### src/rtl/bster_pkg.sv
// Shared types for the tree space manager and its front end.
// FSM encodings and the reserved root node address.
package bster_pkg;

   typedef enum logic [1:0] {
      A_IDLE,
      A_REQ,
      A_RESP
   } alloc_state_t;

   typedef enum logic {
      F_IDLE,
      F_FWD
   } free_state_t;

   localparam int ROOT_ADDR = 0;

endpackage

### src/rtl/rr_arbiter.sv
// Combinational round-robin pick: first requester at or after the pointer.
// Returns one-hot grant, grant index and any-request flag.
module rr_arbiter #(
   parameter int NB_ENGINE = 4,
   parameter int PW        = $clog2(NB_ENGINE)
) (
   input  logic [NB_ENGINE-1:0] i_req,
   input  logic [PW-1:0]        i_ptr,
   output logic [NB_ENGINE-1:0] o_gnt,
   output logic [PW-1:0]        o_idx,
   output logic                 o_any
);

   logic [PW-1:0] w_j;

   assign o_any = |i_req;

   // Walk from the farthest offset back to the pointer so the nearest wins.
   always_comb begin
      o_idx = '0;
      w_j   = '0;
      for (int k = NB_ENGINE - 1; k >= 0; k--) begin
         w_j = PW'((int'(i_ptr) + k) % NB_ENGINE);
         if (i_req[w_j]) o_idx = w_j;
      end
      o_gnt = o_any ? (NB_ENGINE'(1) << o_idx) : '0;
   end

endmodule

### src/rtl/tree_space_arbiter.sv
// Arbitrates N engines onto the space manager's alloc and free ports.
// Each path has its own round-robin pointer and FSM.
module tree_space_arbiter #(
   parameter int NB_ENGINE      = 4,
   parameter int RAM_ADDR_WIDTH = 16
) (
   input  logic                                aclk,
   input  logic                                aresetn,
   input  logic [NB_ENGINE-1:0]                eng_req_valid,
   output logic [NB_ENGINE-1:0]                eng_req_ready,
   output logic [RAM_ADDR_WIDTH-1:0]           eng_req_addr,
   input  logic [NB_ENGINE-1:0]                eng_free_valid,
   output logic [NB_ENGINE-1:0]                eng_free_ready,
   input  logic [NB_ENGINE*RAM_ADDR_WIDTH-1:0] eng_free_addr,
   output logic                                tree_mgt_req_valid,
   input  logic                                tree_mgt_req_ready,
   input  logic [RAM_ADDR_WIDTH-1:0]           tree_mgt_req_addr,
   output logic                                tree_mgt_free_valid,
   input  logic                                tree_mgt_free_ready,
   output logic [RAM_ADDR_WIDTH-1:0]           tree_mgt_free_addr
);

   import bster_pkg::*;

   localparam int PW = $clog2(NB_ENGINE);

   alloc_state_t              r_a_st;
   logic [PW-1:0]             r_a_ptr;
   logic [PW-1:0]             r_a_gnt;
   logic [NB_ENGINE-1:0]      r_a_oh;
   logic [RAM_ADDR_WIDTH-1:0] r_a_addr;

   free_state_t               r_f_st;
   logic [PW-1:0]             r_f_ptr;
   logic [RAM_ADDR_WIDTH-1:0] r_f_addr;

   logic [NB_ENGINE-1:0]      w_a_oh;
   logic [PW-1:0]             w_a_idx;
   logic                      w_a_any;
   logic [NB_ENGINE-1:0]      w_f_oh;
   logic [PW-1:0]             w_f_idx;
   logic                      w_f_any;
   logic [RAM_ADDR_WIDTH-1:0] w_f_addr;

   function automatic logic [PW-1:0] nxt(input logic [PW-1:0] p);
      return (p == PW'(NB_ENGINE - 1)) ? '0 : p + PW'(1);
   endfunction

   rr_arbiter #(.NB_ENGINE(NB_ENGINE), .PW(PW)) u_a_arb (
      .i_req (eng_req_valid),
      .i_ptr (r_a_ptr),
      .o_gnt (w_a_oh),
      .o_idx (w_a_idx),
      .o_any (w_a_any)
   );

   rr_arbiter #(.NB_ENGINE(NB_ENGINE), .PW(PW)) u_f_arb (
      .i_req (eng_free_valid),
      .i_ptr (r_f_ptr),
      .o_gnt (w_f_oh),
      .o_idx (w_f_idx),
      .o_any (w_f_any)
   );

   always_comb begin
      w_f_addr = '0;
      for (int i = 0; i < NB_ENGINE; i++) begin
         if (w_f_idx == PW'(i))
            w_f_addr = eng_free_addr[i*RAM_ADDR_WIDTH +: RAM_ADDR_WIDTH];
      end
   end

   always_ff @(posedge aclk or negedge aresetn) begin
      if (!aresetn) begin
         r_a_st   <= A_IDLE;
         r_a_ptr  <= '0;
         r_a_gnt  <= '0;
         r_a_oh   <= '0;
         r_a_addr <= '0;
      end else begin
         unique case (r_a_st)
            A_IDLE: if (w_a_any) begin
               r_a_gnt <= w_a_idx;
               r_a_oh  <= w_a_oh;
               r_a_st  <= A_REQ;
            end
            A_REQ: if (tree_mgt_req_ready) begin
               r_a_addr <= tree_mgt_req_addr;
               r_a_st   <= A_RESP;
            end
            A_RESP: begin
               r_a_ptr <= nxt(r_a_gnt);
               r_a_st  <= A_IDLE;
            end
            default: r_a_st <= A_IDLE;
         endcase
      end
   end

   always_ff @(posedge aclk or negedge aresetn) begin
      if (!aresetn) begin
         r_f_st   <= F_IDLE;
         r_f_ptr  <= '0;
         r_f_addr <= '0;
      end else begin
         unique case (r_f_st)
            F_IDLE: if (w_f_any) begin
               r_f_addr <= w_f_addr;
               r_f_ptr  <= nxt(w_f_idx);
               r_f_st   <= F_FWD;
            end
            F_FWD: if (tree_mgt_free_ready) r_f_st <= F_IDLE;
            default: r_f_st <= F_IDLE;
         endcase
      end
   end

   assign tree_mgt_req_valid  = (r_a_st == A_REQ);
   assign eng_req_ready       = (r_a_st == A_RESP) ? r_a_oh : '0;
   assign eng_req_addr        = r_a_addr;
   // Free accept is combinational; keep it quiet while reset is held.
   assign eng_free_ready      = (aresetn && r_f_st == F_IDLE) ? w_f_oh : '0;
   assign tree_mgt_free_valid = (r_f_st == F_FWD) && tree_mgt_free_ready;
   assign tree_mgt_free_addr  = r_f_addr;

endmodule

### config.mk
export PLATFORM = asap7
export DESIGN_NAME = tree_space_arbiter
export DESIGN_NICKNAME = d
export VERILOG_FILES = /design/src/rtl/bster_pkg.sv /design/src/rtl/rr_arbiter.sv /design/src/rtl/tree_space_arbiter.sv
export SDC_FILE = /design/constraint.sdc
export NUM_CORES = 1
export LEC_CHECK = 0
export ABC_AREA = 1
export CORE_MARGIN = 3
export CORE_UTILIZATION = 40
export CORNER = BC
export CTS_CLUSTER_SIZE = 40
export DETAILED_ROUTE_END_ITERATION = 12
export DONT_BUFFER_PORTS = 1
export SYNTH_ARGS = -nofsm -noshare
export SYNTH_HDL_FRONTEND = slang
export SYNTH_HIERARCHICAL = 1
export SYNTH_MINIMUM_KEEP_SIZE = 0
export SYNTH_SLANG_ARGS = --single-unit
export TNS_END_PERCENT = 100
### constraint.sdc
# times in ps, capacitances in fF
create_clock -name aclk -period 791 [get_ports aclk]
set_input_delay 118.65 -clock aclk [delete_from_list [all_inputs] [get_ports aclk]]
set_output_delay 118.65 -clock aclk [all_outputs]
set_load 10 [all_outputs]
==> flow_summary.toml, run 1 <==
[floorplanning]
die_x_um = 17.7
rows = 42
pin_count = 134
core_um2 = 132
die_y_um = 17.7
die_area_um2 = 313
start_util_pct = 41.3

[worst_setup_path]
crit_chain = "INVx1 > INVx3 > NAND2x1 > NAND2x2 > NOR2x2 > NOR2x1 > NAND2x1 > AOI21x1 > NOR2x2 > AND2x4 > AND3x1"
cp_top_family = "simple AND/OR/NAND/NOR gates"
end_kind = "output port"
crit_fanout = 36
path_class = "reg2out"
critical_path_buf_inv_count = 2
crit_slowest_cell = "NOR2x2"
arrival_ps = 384
r2r_slack_ps = 370
start_kind = "register"
cp.required_ps = 672
max_stage_delay_ps = 62

[synthesis]
netlist_instances = 446
synth.distinct_cells = 28
syn_area_per_cell_um2 = 0.123
synth_warnings = 34
synthesis.area_um2 = 54.7
yosysSeqAreaShare_pct = 31.2
ys_seq_elements = 45

[cts]
clkLatencyLatePin_ps = 43
path_clk_slew_ps = 20
cts.hold.buffers_added = 0
cts_setup_buffers = 0
clock_path_buffers = 2
clock-sinks = 45
cts_root_buffer = "BUFx4"
cts_made_buffers = 5
post_cts_resized = 0
cts_tree = "built"
htree_levels = 2

[final_layout]
final_common_cell = "INVx1"
synthToLayoutAreaGrowth_pct = 4.51
antennaDiodeCount = 0
fin_util_pct = 43.2
final_cell_mix = "72 x INVx1, 63 x NOR2x1, 45 x NAND2x1, 45 x DFFASRHQNx1, 45 x TIEHIx1"
fillers = 706
regArea_um2 = 17.1
layout-drive-gt1-share_pct = 13.7
final_nets = 566
multi_input_area_um2 = 31.1

[timing]
hold_viol = 0
finalSetupTns_ps = 0
finalWorstPathRequiredPeriod_ps = 503
period_share_pct = 63.6
finalSetupViolCount = 0
maxSlewHeadroom_pct = 48.5
slew_viol_final = 0
max_freq_mhz = 1990
worstMarginPinSlew_ps = 165
fin_worst_skew_ps = 2.06
rsz0062_at_grt = "false"

[placement]
globalplace.congestion = 0.531
dp_hpwl_mm = 1.11
port_buffers = 0

[global_route]
grt_pass1_vias = 3405
grt_max_degree = 50
track_usage_pct = 5.08
overflow = 0
grt_pass1_wl_mm = 2.00

[detailed_routing]
via_per_inst = 6.35
via_count = 3551
drt_iter0_drc = 87
first_pass_iters = 4
wl_per_cell_um = 2.40
remaining_drc_errors = 0
ant_nets = 0
wirelength_mm = 1.34

[outcome]
status = "finished clean"

[flow_run]
maxCapViolations = 0

[min_path]
hold_path_class = "reg2reg"
## logic make-up (layout without fill, tap and decap cells)
logic type	Yosys count	count (layout)	share of synthesized area (%)
buffers and inverters	105	90	11.9
other	1	45	0.0800
AOI/OAI and AO/OA	88	88	16.9
and+or+nand+nor	202	202	38.4
DFF	45	45	31.2
xor gates and xnor gates	5	5	1.55
## layer usage
metal	routed length, um	GRT usage (%)	vias to the layer above	share of wire [%]
M7	0	0	-	0
M4	256	5.02	79	19
M3	533	8.61	242	40
M1	-	-	1390	-
M2	408	8.50	1840	30
M6	0	0	0	0
M5	146	3.32	0	11
## through the flow
step / hold WS (ps) / cells / worst slack [ps] / instance area [um^2]
finish: 38.5 / 559 / 288 / 57.1
global route: 39.7 / 559 / 272 / 57.1
CTS: 38.4 / 559 / 283 / 57.1
detailed placement: 38.3 / 551 / 331 / 56.4
global placement: 38.2 / 551 / 333 / 56.4
floorplan: 36.9 / 490 / 406 / 56.6
## worst reg2reg max path, stage delays in order (launching register included)
cell	delay [ps]
DFFASRHQNx1	46
INVx1	56
INVx3	25
NAND2x1	20
NAND2x2	11
NOR2x2	10
NOR2x1	9
NAND2x1	10
AOI21x1	13
NOR2x2	62
NOR2x2	101
NAND2x1	28
NAND2x1	10
NOR2x1	9
AOI21x1	7
## state kept, by name, summed over array words and instances (netlist names)
register / flops
eng_req_addr: 16
r_f_st: 1
r_f_ptr: 2
r_a_ptr: 2
r_a_gnt: 2
tree_mgt_free_addr: 16
r_a_oh: 4
r_a_st: 2
## synth_stat cells (all sizes together)
cell	n	area (um^2)
AND2	6	0.700
AND3	38	3.32
AND4	1	0.102
AO21	29	2.54
AOI21	33	3.85
BUF	23	2.67
DFFASRHQN	45	17.1
INV	82	3.83
NAND2	63	6.56
NAND3	21	3.37
NOR2	71	6.68
NOR3	1	0.160
OA21	13	1.33
OAI21	13	1.52
OR4	1	0.102
TIEHI	1	0.0437
XNOR2	3	0.496
XOR2	2	0.350
## path summary, 6_finish.rpt
path	start	cells after the start	to
max reg2reg	r_f_ptr[0]$_DFFE_PN0P_	14	tree_mgt_free_addr[2]$_DFFE_PN0P_
max	r_f_ptr[0]$_DFFE_PN0P_	11	eng_free_ready[3]
max in group asynchronous	aresetn	0	tree_mgt_free_addr[5]$_DFFE_PN0P_
min	r_f_ptr[1]$_DFFE_PN0P_	1	r_f_ptr[1]$_DFFE_PN0P_
min in group asynchronous	aresetn	0	eng_req_addr[1]$_DFFE_PN0P_
min reg2reg	r_f_ptr[1]$_DFFE_PN0P_	1	r_f_ptr[1]$_DFFE_PN0P_
## layout make-up
type	count	area share, %
clock inverter	2	0.306
sequential	45	29.9
multi-input combinational	295	54.4
tie	45	3.44
inverter	82	6.71
clock buffer	6	1.02
tap	84	4.29
Power of run 1 is not shown: default switching activity piles up to over one toggle a cycle in this logic, so the estimate is an artifact.
==> inputs of run 2 (changes only) <==
==> constraint.sdc (replaced) <==
# times in ps, capacitances in fF
create_clock -name aclk -period 471 [get_ports aclk]
set_input_delay 70.65 -clock aclk [delete_from_list [all_inputs] [get_ports aclk]]
set_output_delay 70.65 -clock aclk [all_outputs]
set_load 10 [all_outputs]
==> run 2 against run 1 <==
Effect of this change:
- non-clock buffer count grew 2
- highest routed layer unchanged
- flip-flop and latch count is the same
- utilization grew 0.28 points
- critical endpoint is now tree_mgt_free_addr[1]$_DFFE_PN0P_
- die area is the same
- first-iteration DRC count shrank 24%
- critical path depth grew 4
- clock skew grew 0.44 ps
==> flow_summary.toml, run 2 (synthesis results as in run 1) <==
[timing]
hold_viol = 0
finalWorstPathRequiredPeriod_ps = 397
finalSetupTns_ps = 0
max_freq_mhz = 2520
period_share_pct = 84.4
maxSlewHeadroom_pct = 62.5
rsz0062_at_grt = "false"
finalSetupViolCount = 0
fin_worst_skew_ps = 2.50
layout_setup_ws_ps = 73.6
whs_ps = 7.12
worstMarginPinSlew_ps = 120
slew_viol_final = 0

[final_layout]
multi_input_area_um2 = 31.1
final_common_cell = "INVx1"
layout-drive-gt1-share_pct = 14.0
synthToLayoutAreaGrowth_pct = 5.17
final_cell_mix = "72 x INVx1, 63 x NOR2x1, 45 x NAND2x1, 45 x DFFASRHQNx1, 45 x TIEHIx1"
fillers = 694
antennaDiodeCount = 0
regArea_um2 = 17.1
final_nets = 568
final_area_um2 = 57.5

[detailed_routing]
drt_iter0_drc = 66
first_pass_iters = 3
ant_nets = 0
remaining_drc_errors = 0
wirelength_mm = 1.34
dr_wl_m3_um = 526
m2_length_um = 412
via_count = 3600
wl_per_cell_um = 2.39
via_per_inst = 6.42
wl_m4_um = 264

[placement]
placed_cell_area_um2 = 56.6
dp_hpwl_mm = 1.11
port_buffers = 0
pre_cts_ws_ps = 79.4
globalplace.congestion = 0.534

[worst_setup_path]
crit_path_frequent_cell = "NAND2x1"
critical_path_buf_inv_count = 3
max_stage_delay_ps = 65
crit_chain = "INVx1 > INVx3 > NAND2x1 > NAND2x2 > NOR2x2 > NOR2x1 > NAND2x1 > AOI21x1 > NOR2x2 > BUFx3 > NOR2x2 > NAND2x1 > NAND2x1 > NOR2x1 > AOI21x1"
r2r-end = "tree_mgt_free_addr[1]$_DFFE_PN0P_"
end_kind = "register"
path_class = "reg2reg"
r2r_start = "r_f_ptr[0]$_DFFE_PN0P_"
crit_fanout = 33
crit_slowest_cell = "NOR2x2"
cp.required_ps = 513
start_kind = "register"
cp_top_family = "simple AND/OR/NAND/NOR gates"
r2r_slack_ps = 74
arrival_ps = 439
r2r_cells = 15

[floorplanning]
start_util_pct = 41.3
die_area_um2 = 313
core_um2 = 132
die_y_um = 17.7
rows = 42
die_x_um = 17.7
pin_count = 134

[global_route]
grt_pass1_wl_mm = 1.98
grt_max_degree = 50
grt_pass1_vias = 3388
track_usage_pct = 5.03
overflow = 0

[cts]
cts.hold.buffers_added = 0
clock_path_buffers = 2
clkLatencyLatePin_ps = 43
clock-sinks = 45
htree_levels = 2
cts_tree = "built"
post_cts_resized = 0
path_clk_slew_ps = 22
cts_setup_buffers = 0
cts_root_buffer = "BUFx4"
cts_made_buffers = 5

[min_path]
hold_path_class = "in2async"

[outcome]
status = "finished clean"

[flow_run]
maxCapViolations = 0
run 2: cell types whose count changed in the layout (fill, tap and decap cells not counted):
cell    change
BUFx2       -1
INVx4       -2
INVx5       +2
BUFx3       +2
BUFx12      +1
run 2: how the worst max path moves through the flow:
| stage | cells after the start | endpoint | startpoint |
|---|---|---|---|
| 3_5_place_dp | 15 | tree_mgt_free_addr[1]$_DFFE_PN0P_ | r_f_ptr[0]$_DFFE_PN0P_ |
| 5_1_grt | 15 | tree_mgt_free_addr[1]$_DFFE_PN0P_ | r_f_ptr[0]$_DFFE_PN0P_ |
| 3_3_place_gp | 14 | tree_mgt_free_addr[5]$_DFFE_PN0P_ | r_f_ptr[0]$_DFFE_PN0P_ |
| 4_1_cts | 11 | eng_free_ready[1] | r_f_ptr[0]$_DFFE_PN0P_ |
| 2_1_floorplan | 11 | eng_free_ready[1] | r_f_ptr[0]$_DFFE_PN0P_ |
| 6_report | 15 | tree_mgt_free_addr[1]$_DFFE_PN0P_ | r_f_ptr[0]$_DFFE_PN0P_ |
run 2: final cells by class:
cell class,count,area share (%)
tie cells,45,3.42
well taps,84,4.26
repair buffers,2,0.304
flip-flops and latches,45,29.7
clock buffers,6,1.29
clock inverters,2,0.355
multi-input cells,295,54.0
inverters,82,6.67
run 2: metal layers:
metal  vias up  share of wire, %  global-route usage, %
M5           0                10                   3.15
M1        1394                 -                      -
M3         219                39                   8.21
M4          71                20                   5.51
M7           -                 0                      0
M2        1916                31                   8.44
M6           0                 0                      0
run 2: stage by stage:
stage	cells	utilization, %
after detailed placement	553	42.8
after global routing	561	43.5
final	561	43.5
after global placement	553	42.8
after CTS	561	43.5
after floorplan	490	-
Power of run 2 is left out for the same reason.
==> inputs of run 3 (changes only) <==
==> constraint.sdc (replaced) <==
# times in ps, capacitances in fF
create_clock -name aclk -period 370 [get_ports aclk]
set_input_delay 55.5 -clock aclk [delete_from_list [all_inputs] [get_ports aclk]]
set_output_delay 55.5 -clock aclk [all_outputs]
set_load 10 [all_outputs]
==> run 3 against run 2 <==
Effect of this change:
- die area is the same
- critical path depth down 4
- setup slack worse by 53 ps
- critical path type is now reg2out
==> flow_summary.toml, run 3 (synthesis results as in run 1) <==
[timing]
hold_viol = 0
fin_worst_skew_ps = 3.12
max_freq_mhz = 2860
rsz0062_at_grt = "false"
finalSetupTns_ps = 0
worstMarginPinSlew_ps = 153
slew_viol_final = 0
period_share_pct = 94.4
finalSetupViolCount = 0
finalWorstPathRequiredPeriod_ps = 349
maxSlewHeadroom_pct = 52.1

[cts]
clkLatencyLatePin_ps = 44
clock-sinks = 45
htree_levels = 2
post_cts_resized = 0
cts.hold.buffers_added = 1
cts_made_buffers = 5
clock_path_buffers = 2
cts_setup_buffers = 0
cts_tree = "built"
path_clk_slew_ps = 21
cts_root_buffer = "BUFx4"

[final_layout]
antennaDiodeCount = 0
fillers = 714
final_cell_mix = "72 x INVx1, 63 x NOR2x1, 45 x NAND2x1, 45 x DFFASRHQNx1, 45 x TIEHIx1"
final_common_cell = "INVx1"
final_nets = 575
regArea_um2 = 17.1
synthToLayoutAreaGrowth_pct = 6.56
multi_input_area_um2 = 31.1
layout-drive-gt1-share_pct = 15.3

[placement]
port_buffers = 0
globalplace.congestion = 0.541
dp_hpwl_mm = 1.15

[worst_setup_path]
path_class = "reg2out"
r2r_cells = 13
cp.required_ps = 315
r2r_start = "r_f_ptr[0]$_DFFE_PN0P_"
start_kind = "register"
arrival_ps = 294
r2r_slack_ps = 63
crit_fanout = 10
end_kind = "output port"
r2r-end = "tree_mgt_free_addr[12]$_DFFE_PN0P_"
critPathLaunch = "r_f_ptr[0]$_DFFE_PN0P_"

[detailed_routing]
wl_per_cell_um = 2.43
remaining_drc_errors = 0
via_per_inst = 6.22
ant_nets = 0
wirelength_mm = 1.38
first_pass_iters = 4
via_count = 3532
drt_iter0_drc = 61

[global_route]
grt_pass1_vias = 3473
track_usage_pct = 5.19
overflow = 0
grt_max_degree = 46
grt_pass1_wl_mm = 2.05

[floorplanning]
die_area_um2 = 313
rows = 42
pin_count = 134
die_y_um = 17.7
start_util_pct = 41.3
core_um2 = 132
die_x_um = 17.7

[min_path]
hold_path_class = "in2reg"
holdPathStages = 2
holdPathEnd = "tree_mgt_free_addr[4]$_DFFE_PN0P_"
hold_start = "eng_free_addr[4]"

[outcome]
status = "finished clean"

[flow_run]
maxCapViolations = 0
-- run 3: area by class of cell --
cell class | count | share of cell area, %
Timing Repair Buffer | 9 | 1.60
Inverter | 82 | 6.58
Clock inverter | 2 | 0.350
Tie cell | 45 | 3.38
Tap cell | 84 | 4.20
Clock buffer | 6 | 1.28
Multi-Input combinational cell | 295 | 53.3
Sequential cell | 45 | 29.3
-- run 3: worst max-delay path, stage by stage (launching register included) --
cell	delay, ps
DFFASRHQNx1	47
INVx1	20
BUFx3	30
XOR2x1	24
NOR2x1	12
AOI21x1	9
OAI21x1	14
NAND2x2	13
INVx2	20
AND2x4	18
AND3x1	20
BUFx6f	17
-- run 3: routing by layer --
layer / wire [um] / global-route usage (%)
M6: 0 / 0
M5: 129 / 3.07
M2: 425 / 8.59
M3: 566 / 8.90
M7: 0 / 0
M4: 259 / 5.43
-- run 3: through the flow --
stage                     cells  hold slack, ps  area [um^2]  utilization (%)  worst slack (ps)
final                       568            12.5         58.3             44.0              20.8
after global routing        568            10.2         58.3             44.0              7.43
after CTS                   567            1.96         58.2             44.0              19.5
after detailed placement    558            38.8         57.2             43.2              70.1
after global placement      558            38.1         57.2             43.2              73.1
after floorplan             490            36.9         56.6                -              93.2
-- run 3: how the worst max path moves through the flow --
stage	end	slack [ps]	cells past startpoint
4_1_cts	eng_free_ready[3]	20	11
3_5_place_dp	tree_mgt_free_addr[13]$_DFFE_PN0P_	70	13
5_1_grt	eng_free_ready[3]	7	11
3_3_place_gp	tree_mgt_free_addr[13]$_DFFE_PN0P_	73	13
2_1_floorplan	eng_free_ready[1]	93	11
6_report	eng_free_ready[3]	21	11
Power of run 3 is left out for the same reason.
